### src/rtl/reg_bus_sequencer_pkg.sv
// Shared types for the register-transfer sequencer: command opcodes, FSM state codes, index range helper.
// State codes are plain constants so legacy decode logic can compare against them directly.
package reg_seq_pkg;

    localparam int OP_W = 2;

    typedef enum logic [OP_W-1:0] {
        OP_MOVE   = 2'b00,
        OP_SWAP   = 2'b01,
        OP_READ_A = 2'b10,
        OP_LOAD   = 2'b11
    } op_t;

    typedef logic [2:0] state_t;

    localparam state_t ST_IDLE = 3'd0;
    localparam state_t ST_RD0  = 3'd1;
    localparam state_t ST_RD1  = 3'd2;
    localparam state_t ST_WR0  = 3'd3;
    localparam state_t ST_WR1  = 3'd4;
    localparam state_t ST_RA   = 3'd5;

    function automatic logic sel_valid(input int unsigned idx, input int unsigned nregs);
        return idx < nregs;
    endfunction

endpackage

### src/rtl/reg_bus_sequencer_if.sv
// Command handshake plus register-bank control/data bundle between decode, sequencer and register file.
// master = sequencer side; slave = decode stage and register bank side.
interface reg_bus_sequencer_if #(
    parameter int NREGS = 8,
    parameter int WIDTH = 32,
    parameter int SEL_W = 3
) ();
    import reg_seq_pkg::*;

    logic             req_valid;
    logic             req_ready;
    op_t              req_op;
    logic [SEL_W-1:0] req_src;
    logic [SEL_W-1:0] req_dst;
    logic [WIDTH-1:0] req_imm;
    logic [NREGS-1:0] en_a;
    logic [NREGS-1:0] en_b;
    logic [NREGS-1:0] s;
    logic [WIDTH-1:0] wr_data;
    logic [WIDTH-1:0] bus_b;
    logic             done;
    logic             err;

    modport master (
        input  req_valid, req_op, req_src, req_dst, req_imm, bus_b,
        output req_ready, en_a, en_b, s, wr_data, done, err
    );

    modport slave (
        output req_valid, req_op, req_src, req_dst, req_imm, bus_b,
        input  req_ready, en_a, en_b, s, wr_data, done, err
    );

endinterface

### src/rtl/reg_bus_sequencer_decoder.sv
// Purpose: index + enable -> one-hot register select; all-zero when the index is outside the bank.
// Latency: combinational.
// Backpressure: none.
module reg_select_decoder #(
    parameter int NREGS = 8,
    parameter int SEL_W = 3
) (
    input  logic [SEL_W-1:0] idx,
    input  logic             en,
    output logic [NREGS-1:0] onehot
);

    always_comb begin
        onehot = '0;
        for (int i = 0; i < NREGS; i++) begin
            if (en && (idx == SEL_W'(i))) begin
                onehot[i] = 1'b1;
            end
        end
    end

endmodule

### src/rtl/reg_bus_sequencer.sv
// Purpose: sequences MOVE/SWAP/LOAD/READ_A over a tristate register bank via one-hot enables and store strobes.
// Latency: done in cycle 1 (LOAD, READ_A), 2 (MOVE) or 4 (SWAP) after accept; one IDLE cycle between commands.
// Backpressure: req_ready high only in IDLE; no queuing, one command in flight.
module reg_bus_sequencer
    import reg_seq_pkg::*;
#(
    parameter int NREGS = 8,
    parameter int WIDTH = 32,
    parameter int SEL_W = 3
) (
    input  logic                clk,
    input  logic                reset,
    reg_bus_sequencer_if.master bus
);

    state_t           state, state_n;
    op_t              op_q;
    logic [SEL_W-1:0] src_q, dst_q;
    logic [WIDTH-1:0] imm_q;
    logic [WIDTH-1:0] tmp0, tmp1, tmp0_n;

    logic             accept;
    op_t              cur_op;
    logic [SEL_W-1:0] cur_src, cur_dst, b_idx;
    logic [WIDTH-1:0] cur_imm;

    logic             a_go, b_go, s_go;
    logic [NREGS-1:0] en_a_n, en_b_n, s_n;
    logic [WIDTH-1:0] wr_data_n;
    logic             done_n, err_n, src_bad, dst_bad;

    logic [NREGS-1:0] en_a_q, en_b_q, s_q;
    logic [WIDTH-1:0] wr_data_q;
    logic             done_q, err_q;

    assign accept = (state == ST_IDLE) && bus.req_valid;

    // On the accept edge the command fields are used straight from the request so the first step needs no bubble.
    always_comb begin
        cur_op  = accept ? bus.req_op  : op_q;
        cur_src = accept ? bus.req_src : src_q;
        cur_dst = accept ? bus.req_dst : dst_q;
        cur_imm = accept ? bus.req_imm : imm_q;
    end

    always_comb begin
        state_n = state;
        case (state)
            ST_IDLE: begin
                if (accept) begin
                    case (cur_op)
                        OP_MOVE:   state_n = ST_RD0;
                        OP_SWAP:   state_n = ST_RD0;
                        OP_LOAD:   state_n = ST_WR0;
                        OP_READ_A: state_n = ST_RA;
                        default:   state_n = ST_IDLE;
                    endcase
                end
            end
            ST_RD0:  state_n = (cur_op == OP_SWAP) ? ST_RD1 : ST_WR0;
            ST_RD1:  state_n = ST_WR0;
            ST_WR0:  state_n = (cur_op == OP_SWAP) ? ST_WR1 : ST_IDLE;
            ST_WR1:  state_n = ST_IDLE;
            ST_RA:   state_n = ST_IDLE;
            default: state_n = ST_IDLE;
        endcase
    end

    assign a_go  = (state_n == ST_RA);
    assign b_go  = (state_n == ST_RD0) || (state_n == ST_RD1) ||
                   (state_n == ST_WR0) || (state_n == ST_WR1);
    assign s_go  = (state_n == ST_WR0) || (state_n == ST_WR1);
    assign b_idx = ((state_n == ST_RD0) || (state_n == ST_WR1)) ? cur_src : cur_dst;

    reg_select_decoder #(.NREGS(NREGS), .SEL_W(SEL_W)) u_dec_a (
        .idx    (cur_src),
        .en     (a_go),
        .onehot (en_a_n)
    );

    reg_select_decoder #(.NREGS(NREGS), .SEL_W(SEL_W)) u_dec_b (
        .idx    (b_idx),
        .en     (b_go),
        .onehot (en_b_n)
    );

    reg_select_decoder #(.NREGS(NREGS), .SEL_W(SEL_W)) u_dec_s (
        .idx    (b_idx),
        .en     (s_go),
        .onehot (s_n)
    );

    // MOVE goes RD0 -> WR0 directly, so its write data is the value being captured on this very edge.
    assign tmp0_n = (state == ST_RD0) ? bus.bus_b : tmp0;

    always_comb begin
        wr_data_n = '0;
        if (state_n == ST_WR0) begin
            wr_data_n = (cur_op == OP_LOAD) ? cur_imm : tmp0_n;
        end else if (state_n == ST_WR1) begin
            wr_data_n = tmp1;
        end
    end

    assign src_bad = !sel_valid(32'(cur_src), NREGS);
    assign dst_bad = !sel_valid(32'(cur_dst), NREGS);
    assign done_n  = (state_n == ST_RA) || (state_n == ST_WR1) ||
                     ((state_n == ST_WR0) && (cur_op != OP_SWAP));

    always_comb begin
        err_n = 1'b0;
        if (done_n) begin
            case (cur_op)
                OP_MOVE:   err_n = src_bad || dst_bad;
                OP_SWAP:   err_n = src_bad || dst_bad;
                OP_LOAD:   err_n = dst_bad;
                OP_READ_A: err_n = src_bad;
                default:   err_n = 1'b0;
            endcase
        end
    end

    always_ff @(posedge clk) begin
        if (reset) begin
            state     <= ST_IDLE;
            op_q      <= OP_MOVE;
            src_q     <= '0;
            dst_q     <= '0;
            imm_q     <= '0;
            tmp0      <= '0;
            tmp1      <= '0;
            en_a_q    <= '0;
            en_b_q    <= '0;
            s_q       <= '0;
            wr_data_q <= '0;
            done_q    <= 1'b0;
            err_q     <= 1'b0;
        end else begin
            state <= state_n;
            if (accept) begin
                op_q  <= bus.req_op;
                src_q <= bus.req_src;
                dst_q <= bus.req_dst;
                imm_q <= bus.req_imm;
            end
            tmp0 <= tmp0_n;
            if (state == ST_RD1) begin
                tmp1 <= bus.bus_b;
            end
            en_a_q    <= en_a_n;
            en_b_q    <= en_b_n;
            s_q       <= s_n;
            wr_data_q <= wr_data_n;
            done_q    <= done_n;
            err_q     <= err_n;
        end
    end

    assign bus.req_ready = (state == ST_IDLE);
    assign bus.en_a      = en_a_q;
    assign bus.en_b      = en_b_q;
    assign bus.s         = s_q;
    assign bus.wr_data   = wr_data_q;
    assign bus.done      = done_q;
    assign bus.err       = err_q;

endmodule
### src/flat_wrapper.sv
// flat-port wrapper written by rule: the top's interface ports become plain ports
module reg_bus_sequencer_flat import reg_seq_pkg::*;
#(
    parameter int NREGS = 8,
    parameter int WIDTH = 32,
    parameter int SEL_W = 3
)
  (clk, reset, bus_req_valid, bus_req_op, bus_req_src, bus_req_dst, bus_req_imm, bus_bus_b, bus_req_ready, bus_en_a, bus_en_b, bus_s, bus_wr_data, bus_done, bus_err);
  reg_bus_sequencer_if #(.NREGS(NREGS), .WIDTH(WIDTH), .SEL_W(SEL_W)) bus_i ();
  input  logic clk;
  input  logic reset;
  input wire logic [$bits(bus_i.req_valid)-1:0] bus_req_valid;
  input wire logic [$bits(bus_i.req_op)-1:0] bus_req_op;
  input wire logic [$bits(bus_i.req_src)-1:0] bus_req_src;
  input wire logic [$bits(bus_i.req_dst)-1:0] bus_req_dst;
  input wire logic [$bits(bus_i.req_imm)-1:0] bus_req_imm;
  input wire logic [$bits(bus_i.bus_b)-1:0] bus_bus_b;
  output wire logic [$bits(bus_i.req_ready)-1:0] bus_req_ready;
  output wire logic [$bits(bus_i.en_a)-1:0] bus_en_a;
  output wire logic [$bits(bus_i.en_b)-1:0] bus_en_b;
  output wire logic [$bits(bus_i.s)-1:0] bus_s;
  output wire logic [$bits(bus_i.wr_data)-1:0] bus_wr_data;
  output wire logic [$bits(bus_i.done)-1:0] bus_done;
  output wire logic [$bits(bus_i.err)-1:0] bus_err;
  assign bus_i.req_valid = bus_req_valid;
  assign bus_i.req_op = bus_req_op;
  assign bus_i.req_src = bus_req_src;
  assign bus_i.req_dst = bus_req_dst;
  assign bus_i.req_imm = bus_req_imm;
  assign bus_i.bus_b = bus_bus_b;
  assign bus_req_ready = bus_i.req_ready;
  assign bus_en_a = bus_i.en_a;
  assign bus_en_b = bus_i.en_b;
  assign bus_s = bus_i.s;
  assign bus_wr_data = bus_i.wr_data;
  assign bus_done = bus_i.done;
  assign bus_err = bus_i.err;
  reg_bus_sequencer #(.NREGS(NREGS), .WIDTH(WIDTH), .SEL_W(SEL_W)) u_core (.clk(clk), .reset(reset), .bus(bus_i));
endmodule
### config.mk
export PLATFORM = ihp-sg13g2
export DESIGN_NAME = reg_bus_sequencer_flat
export DESIGN_NICKNAME = d
export VERILOG_FILES = /design/src/rtl/reg_bus_sequencer_pkg.sv /design/src/rtl/reg_bus_sequencer_if.sv /design/src/rtl/reg_bus_sequencer_decoder.sv /design/src/rtl/reg_bus_sequencer.sv /design/src/flat_wrapper.sv
export SDC_FILE = /design/constraint.sdc
export NUM_CORES = 1
export LEC_CHECK = 0
export BUFFER_PORTS_ARGS = -buffer_cell sg13g2_buf_2
export CORE_MARGIN = 18
export CORE_UTILIZATION = 56
export DETAILED_ROUTE_END_ITERATION = 16
export GPL_TIMING_DRIVEN = 0
export PLACE_DENSITY = 0.91
export SETUP_SLACK_MARGIN = 0.05
export SLEW_MARGIN = 40
export SYNTH_ARGS = -nofsm -noshare
export SYNTH_HDL_FRONTEND = slang
export SYNTH_SLANG_ARGS = --single-unit
export TNS_END_PERCENT = 100
### constraint.sdc
create_clock -name clk -period 1.6 [get_ports clk]
set_input_delay 0.48 -clock clk [delete_from_list [all_inputs] [get_ports clk]]
set_output_delay 0.48 -clock clk [all_outputs]
set_load 0.02 [all_outputs]
* After elaboration in Yosys (flattened, before gate mapping) *
Cells that the tools add are included.

word-level totals
  bits in registers = 164
  input port bits = 75
  output and inout bits = 59
  logic and storage cells = 114

operators by class
  equal/unequal tests = 26
  multiplexer cells = 38
  reductions and logical operators = 38

operators with widths
  operator                                                          count
  32-bit two-way mux                                                5
  3-bit == test (second input constant)                             10
  1-bit logical AND                                                 26
  1-bit two-way mux                                                 25
  3-bit by 2-bit == test with 1-bit output (second input constant)  8
  3-bit two-way mux                                                 5
  3-bit by 1-bit == test with 1-bit output (second input constant)  4
  3-bit one-hot mux with 4 select lines                             1
  3-bit logical NOT                                                 3
  3-bit one-hot mux with 3 select lines                             1
  1-bit logical OR                                                  7
  2-bit == test (second input constant)                             2
  2-bit by 1-bit == test with 1-bit output (second input constant)  1
  2-bit logical NOT                                                 1
  2-bit two-way mux                                                 1
  2-bit by 1-bit != test with 1-bit output (second input constant)  1
  2-bit OR reduction                                                1

* Logic depth before layout (Yosys ltp) *
Gate-level depths: netlist of the first run.

  word-level depth = 14
  depth in mapped cells = 9
  gate-level depth less buffers = 5

* Hierarchy *
Synthesis of the first run repeated with hierarchy kept, for this count alone.

unflattened totals
  cells, all modules = 1,066
  area total of the unflattened synthesis = 16,388.3 um2

by module, submodules not included
  module              instances  cells an instance  area an instance (um2)  seq. area each (um2)
  reg_bus_sequencer   1          1,027              16,029.0                8,034.2
  reg_select_decoder  3          13                 119.8                   0.0

* Worst setup path after synthesis of the first run *
Ideal clock, no wire load.

  path type = input-to-reg
  start point = input reset
  end point = register u_core.wr_data_q[21] (netlist: u_core.bus.wr_data[21])
  setup time = 0.127 ns
  arrival time = 1.258 ns
  required time = 1.473 ns
  slack = 0.215 ns
  stages = 9
  buffers on the path = 4
  cells stage by stage = buf_4 -> or2_1 -> a21oi_1 -> and2_1 -> buf_2 -> nand2b_1 -> buf_4 -> buf_4 -> o21ai_1

RTL lines
  item                  line                      RTL
  start, declared       flat_wrapper.sv:11        input logic reset;
  end signal, assigned  reg_bus_sequencer.sv:153  wr_data_q <= wr_data_n;
  end, declared         reg_bus_sequencer.sv:33   logic [WIDTH-1:0] wr_data_q;

* Final worst setup path of the first run *
  start point = register u_core.state[1]
  end point = register u_core.s_q[7] (netlist: u_core.bus.s[7])

on the way
  word-level cells in the longest chain between the ends = 14
  elaborated cells between the ends (all ways) = 27
  classes of those cells = eq/ne (10); mux (10); reduce/logical (7)

ends and longest elaborated chain
  item                                                                                  line                                              RTL
  start, declared                                                                       reg_bus_sequencer.sv:16                           state_t state, state_n;
  start signal, assigned                                                                reg_bus_sequencer.sv:139                          state <= state_n;
  3-bit logical NOT                                                                     reg_bus_sequencer.sv:36, reg_bus_sequencer.sv:48
  1-bit logical AND                                                                     reg_bus_sequencer.sv:36                           assign accept = (state == ST_IDLE) && bus.req_valid;
  2-bit two-way mux                                                                     n/a
  2-bit by 1-bit == test with 1-bit output / 2-bit logical NOT (equally long branches)  n/a
  2-bit OR reduction (no line)                                                          n/a
  3-bit one-hot mux with 3 select lines                                                 reg_bus_sequencer.sv:51                           case (cur_op)
  3-bit two-way mux                                                                     reg_bus_sequencer.sv:50                           if (accept) begin
  3-bit one-hot mux with 4 select lines                                                 reg_bus_sequencer.sv:48                           case (state)
  3-bit by 1-bit == test with 1-bit output / 3-bit == test (equally long branches)      reg_bus_sequencer.sv:73, reg_bus_sequencer.sv:72
  1-bit logical OR                                                                      reg_bus_sequencer.sv:73                           assign b_idx = ((state_n == ST_RD0) || (state_n == ST_WR1)) ? cur_src : cur_dst;
  3-bit two-way mux                                                                     reg_bus_sequencer.sv:73
  3-bit == test                                                                         reg_bus_sequencer_decoder.sv:16                   if (en && (idx == SEL_W'(i))) begin
  1-bit logical AND (*)                                                                 reg_bus_sequencer_decoder.sv:16
  1-bit two-way mux (*)                                                                 reg_bus_sequencer_decoder.sv:16
  end signal, assigned                                                                  reg_bus_sequencer.sv:152                          s_q <= s_n;
  end, declared                                                                         reg_bus_sequencer.sv:32                           logic [NREGS-1:0] en_a_q, en_b_q, s_q;

Mark *: on every way between the ends. The rest lies on a longest branch, timed or not. The select of a mux whose other input is x is not followed.
A chain may end at the register's enable or synchronous reset.

==> results of run 1 <==
==> timing repair <==
action	CTS	global route
cloned	0	0
gates resized for setup	23	24
setup endpoints to repair	87	62
pin swaps	3	10
setup buffers	3	9
==> registers in the layout, indices dropped and copies added (netlist names) <==
register,flops
u_core.bus.wr_data,32
u_core.imm_q,32
u_core.tmp0,32
u_core.tmp1,32
u_core.bus.en_a,8
u_core.bus.en_b,8
u_core.bus.s,8
u_core.dst_q,3
u_core.src_q,3
u_core.state,3
u_core.op_q,2
u_core.bus.done,1
==> through the flow <==
step	instance area [um2]	utilization (%)	instances	power, mW
after CTS	18200	74.8	1198	11.6
after floorplan	15100	-	967	6.81
after global placement	16200	66.8	1096	7.10
after global routing	18400	75.7	1207	12.0
final	18400	75.7	1207	11.6
after detailed placement	16600	68.1	1142	7.19
==> power groups by stage <==
stage / sequential [mW] / combinational [mW] / clock (mW)
global placement: 6.03 / 1.07 / 0
global route: 6.01 / 1.39 / 4.55
detailed placement: 6.04 / 1.15 / 0
finish: 6.00 / 1.28 / 4.34
CTS: 6.00 / 1.20 / 4.36
floorplan: 6.06 / 0.742 / 0
==> worst max-delay path, cell delays in order (launching register included) <==
cell	delay [ps]
dfrbpq_1	180
buf_8	80
buf_16	70
nor2_2	100
buf_1	130
buf_1	110
a22oi_1	110
nor2_2	170
mux4_1	250
nor3_1	190
==> logic make-up (layout without fill, tap and decap cells) <==
family | Yosys count | after routing | synth area share, %
AND/OR/NAND/NOR | 300 | 300 | 17.4
AO/OA/AOI/OAI | 173 | 173 | 11.8
flip-flops | 164 | 164 | 57.9
buffers and inverters | 126 | 366 | 7.24
multiplexers | 38 | 38 | 5.54
other | 2 | 165 | 0.105
XOR/XNOR | 1 | 1 | 0.105
==> area by class of cell <==
type                       instances  area share [%]
clock inverter                     4           0.118
multi-input combinational        512            26.4
timing repair buffer             187            9.55
buffer                            61            3.66
sequential                       164            43.6
inverter                          65            1.92
tie                              165            6.50
clock buffer                      49            8.17
==> layer usage <==
| metal | vias up | wire length, um | GRT usage (%) |
|---|---|---|---|
| Metal4 | 4 | 1860 | 0.466 |
| Metal5 | - | 39 | 0 |
| Metal3 | 286 | 12200 | 15.3 |
| Metal1 | 3406 | - | - |
| Metal2 | 2982 | 17500 | 30.2 |
==> synth_stat cells <==
library cell / n
a21oi_1: 72
a21oi_2: 1
a22oi_1: 34
and2_1: 3
and3_1: 1
and4_1: 1
buf_1: 33
buf_2: 14
buf_4: 5
buf_8: 9
dfrbpq_1: 164
inv_1: 65
mux2_1: 34
mux4_1: 4
nand2_1: 183
nand2b_1: 14
nand3_1: 5
nand3b_1: 1
nor2_1: 15
nor2_2: 4
nor2b_1: 36
nor2b_2: 1
nor3_1: 23
nor3_2: 1
nor4_1: 1
nor4_2: 1
o21ai_1: 66
or2_1: 9
or4_1: 1
tiehi: 1
tielo: 1
xnor2_1: 1
==> worst paths after layout <==
check | from | to | slack, ps | depth (start not counted)
setup / recovery | u_core.state[1]$_SDFF_PP0_ | u_core.bus.s[7]$_SDFF_PP0_ | 30 | 9
hold / removal | u_core.tmp1[6]$_SDFFE_PP0P_ | u_core.bus.wr_data[6]$_SDFF_PP0_ | 280 | 2
setup reg to reg | u_core.state[1]$_SDFF_PP0_ | u_core.bus.s[7]$_SDFF_PP0_ | 30 | 9
hold reg to reg | u_core.tmp1[6]$_SDFFE_PP0P_ | u_core.bus.wr_data[6]$_SDFF_PP0_ | 280 | 2
==> results_dict.tcl, run 1 <==
set metrics [dict create \
    placementRows 41 \
    gp_congestion 0.490 \
    dieArea_mm2 0.0374 \
    hold_viol_final 0 \
    drtPass1Iterations 5 \
    antenna_found_initial 0 \
    start_util_pct 57.1 \
    drv_fanout 1 \
    synth_area_leader_cell "dfrbpq_1" \
    clock-sinks 164 \
    cp.required_ps 1810 \
    drc 0 \
    finClkSkew_ps 18.1 \
    drt-total-wl_um 31600 \
    tightest_slew_ps 310 \
    maxCapViolations 0 \
    finalMaxSlewViolations 0 \
    setup_ws_ps 26.6 \
    cts_buffers 49 \
    ant_nets 0 \
    yosys_warnings 1 \
    multi_input_area_mm2 0.00487 \
    avgSynthCellArea_um2 17.3 \
    clkTransAtPathRegs_ps 30 \
    wl_per_cell_um 26.2 \
    fillers 989 \
    grt_pass1_vias 6477 \
    root_buffer "buf_8" \
    diodes 0 \
    place.detailed.hpwl_um 22900 \
    taps 0 \
    die_w_um 193 \
    yosysSeqAreaShare_pct 57.9 \
    synth_top_area_share_pct 57.9 \
    cts_tree "built" \
    insertion_delay_ps 380 \
    hold_buffers 0 \
    grt_first_pass_wirelength_um 46900 \
    fmax_mhz 636 \
    crit_path_end_kind "flop" \
    coreArea_mm2 0.0243 \
    status "complete, but fails checks" \
    finalCriticalPeriod_ps 1570 \
    htreeDepth 5 \
    netSwitchingFraction_pct 18.4 \
    violations "max-fanout violations" \
    hold_slack_ps 280 \
    drtIter0Drc 552 \
    vias 6678 \
    viasPerCell 5.53 \
    internal-power_mw 9.47 \
    pwr-share-clk_pct 37.3 \
    clockBufferDepth 3 \
    synth_area_mm2 0.0139 \
    cp_max_fo 7 \
    track_usage_pct 11.1 \
    pwr-share-seq_pct 51.6 \
    rsz0062_at_grt "true" \
    layout_common_cells "182 x nand2_1, 164 x dfrbpq_1, 164 x tiehi, 150 x buf_2, 71 x a21oi_1" \
    ioPinCount 134 \
    relSlewSlack_pct 87.6 \
    ys_types 32 \
    path_class "flop to flop" \
    syn_inst 804 \
    layout-drive-gt1-share_pct 20.0 \
    fin_crit_sh_pct 98.3 \
    crit_arrival_ps 1780 \
    powerDensity_mw_per_mm2 631 \
    p_sw_mw 2.14 \
    setup_viol 0 \
    final-seq-area_mm2 0.00803 \
    final_common_cell "nand2_1" \
    layout.nets 1280 \
    port-buffer-count 129 \
    finalSetupTns_ps 0 \
    p_leak_nw 510 \
    syn2layout_area_growth_pct 32.6 \
    vdd_ir_drop_max_mv 20.2 \
    overflow 0 \
    ys_seq_elements 164 \
    crit_path_start_kind "flop" \
    pre_cts_ws_ps -469 \
    grt_max_degree 17 \
    synth_area_leaders "dfrbpq_1 58%, nand2_1 9.6%, a21oi_1 4.7%" \
    hold_class "flop to flop" \
    pwr-share-comb_pct 11.0 \
    die_height_um 193 \
]
Note: power is estimated with default switching activity, not from simulation.
==> inputs of run 2 (changes only) <==
--- a/config.mk
+++ b/config.mk
@@ -8,10 +8,10 @@
 export BUFFER_PORTS_ARGS = -buffer_cell sg13g2_buf_2
 export CORE_MARGIN = 18
 export CORE_UTILIZATION = 56
+export CTS_CLUSTER_DIAMETER = 150
 export DETAILED_ROUTE_END_ITERATION = 16
 export GPL_TIMING_DRIVEN = 0
 export PLACE_DENSITY = 0.91
-export SETUP_SLACK_MARGIN = 0.05
 export SLEW_MARGIN = 40
 export SYNTH_ARGS = -nofsm -noshare
 export SYNTH_HDL_FRONTEND = slang
==> run 2 against run 1 <==
Net effect:
- the flow still finishes with violations (max-fanout violations)
- clock-buffer cell count is the same
- clock power hardly changed
- combinational power shrank 4%
==> results_dict.tcl, run 2 (synthesis results as in run 1) <==
set metrics [dict create \
    rsz0062_at_grt "false" \
    netSwitchingFraction_pct 18.3 \
    crit_arrival_ps 1730 \
    dieArea_mm2 0.0374 \
    status "complete, but fails checks" \
    antenna_found_initial 0 \
    vdd_ir_drop_max_mv 13.2 \
    syn2layout_area_growth_pct 31.4 \
    grt_first_pass_wirelength_um 46500 \
    clkTransAtPathRegs_ps 30 \
    diodes 0 \
    die_height_um 193 \
    drt-total-wl_um 30800 \
    tightest_slew_ps 279 \
    port-buffer-count 129 \
    crit_path_end_kind "flop" \
    reg2reg_to "u_core.bus.wr_data[7]$_SDFF_PP0_" \
    relSlewSlack_pct 88.9 \
    grt_max_degree 17 \
    insertion_delay_ps 380 \
    htreeDepth 5 \
    ant_nets 0 \
    hold_slack_ps 280 \
    taps 0 \
    hold_class "flop to flop" \
    hold_start "u_core.tmp1[6]$_SDFFE_PP0P_" \
    finalCriticalPeriod_ps 1510 \
    gp_congestion 0.490 \
    root_buffer "buf_8" \
    setup_viol 0 \
    cp.required_ps 1820 \
    p_sw_mw 2.11 \
    powerDensity_mw_per_mm2 633 \
    r2r_slack_ps 90 \
    worstReg2RegStart "u_core.state[2]$_SDFF_PP0_" \
    track_usage_pct 11.0 \
    wl_per_cell_um 25.7 \
    die_w_um 193 \
    placementRows 41 \
    violations "max-fanout violations" \
    final_common_cell "nand2_1" \
    clockBufferDepth 3 \
    cp_max_fo 8 \
    layout-drive-gt1-share_pct 19.6 \
    cts_buffers 49 \
    place.detailed.hpwl_um 22900 \
    pwr-share-seq_pct 51.9 \
    grt_pass1_vias 6448 \
    internal-power_mw 9.44 \
    clock-sinks 164 \
    fin_crit_sh_pct 94.2 \
    dp_cells 1142 \
    maxCapViolations 0 \
    overflow 0 \
    p_leak_nw 513 \
    viasPerCell 5.53 \
    hold_viol_final 0 \
    ioPinCount 134 \
    drtIter0Drc 552 \
    layout.nets 1272 \
    drv_fanout 1 \
    hold_end "u_core.bus.wr_data[6]$_SDFF_PP0_" \
    finalNonFillerCells 1199 \
    vias 6627 \
    crit_path_start_kind "flop" \
    finalMaxSlewViolations 0 \
    drc 0 \
    fmax_mhz 663 \
    whs_path_depth 2 \
    path_class "flop to flop" \
    drtPass1Iterations 5 \
    coreArea_mm2 0.0243 \
    pwr-share-clk_pct 37.5 \
    layout_common_cells "183 x nand2_1, 164 x dfrbpq_1, 164 x tiehi, 153 x buf_2, 71 x a21oi_1" \
    cts_tree "built" \
    pwr-share-comb_pct 10.6 \
    rr_worst_depth 11 \
    finClkSkew_ps 16.3 \
    start_util_pct 57.1 \
]
==> run 2: cell count changes in the layout (fill, tap and decap cells not counted), sizes merged <==
cell / delta
buf: -8
==> run 2: layout make-up <==
cell class              count  area, um2
plain buffers              60        630
inverters                  65        354
fillers                  1021       6080
tie cells                 165       1200
clock buffers              49       1500
flip-flops and latches    164       8030
multi-input cells         512       4840
repair buffers            180       1670
clock inverters             4       21.8
==> run 2: worst max path at each step <==
stage,startpoint,end,slack [ps],cells past startpoint
floorplan,reset,u_core.bus.wr_data[21]$_SDFF_PP0_,210,9
global placement,bus_req_valid,u_core.bus.wr_data[17]$_SDFF_PP0_,-30,9
detailed placement,bus_req_valid,u_core.imm_q[30]$_SDFF_PP0_,-470,11
CTS,u_core.state[1]$_SDFF_PP0_,u_core.bus.wr_data[20]$_SDFF_PP0_,3,9
global route,u_core.state[1]$_SDFF_PP0_,bus_req_ready,4,4
finish,u_core.state[2]$_SDFF_PP0_,u_core.bus.wr_data[7]$_SDFF_PP0_,90,11
==> run 2: critical path: stages (launching register included) <==
cell and delay [ps]:
dfrbpq_1 200, buf_8 90, buf_4 90, or2_1 160, a21oi_2 100, and2_1 100, buf_2 90, nand2b_1 60
buf_4 100, buf_8 90, buf_2 130, o21ai_1 150
==> run 2: metrics by stage <==
| stage | setup WS [ps] | TNS, ps | area, um2 | util (%) | total power, mW |
|---|---|---|---|---|---|
| 2_1_floorplan | 215 | 0 | 15100 | - | 6.81 |
| 3_3_place_gp | -30.0 | -151 | 16200 | 66.8 | 7.10 |
| 3_5_place_dp | -469 | -15970 | 16600 | 68.1 | 7.19 |
| 4_1_cts | 2.52 | 0 | 18100 | 74.5 | 11.5 |
| 5_1_grt | 3.64 | 0 | 18200 | 75.0 | 11.9 |
| 6_report | 92.6 | 0 | 18200 | 75.0 | 11.6 |
==> run 2: repair_timing <==
item / 4_1_cts / 5_1_grt
setup buffers: 0 / 5
gates resized for setup: 11 / 24
cloned: 0 / 0
hold buffers: 0 / 0
setup endpoints to repair: 79 / 44
pin swaps: 0 / 7
==> run 2: power groups by stage <==
| stage | registers (mW) | logic [mW] | clock network [mW] |
|---|---|---|---|
| floorplan | 6.06 | 0.742 | 0 |
| global placement | 6.03 | 1.07 | 0 |
| detailed placement | 6.04 | 1.15 | 0 |
| CTS | 6.00 | 1.17 | 4.36 |
| global route | 6.01 | 1.34 | 4.55 |
| finish | 6.00 | 1.23 | 4.33 |
==> run 2: routing by layer <==
layer / wire length [um] / GRT usage (%)
Metal2: 17100 / 29.9
Metal4: 1700 / 0.394
Metal3: 12000 / 15.3
Metal5: 50 / 0
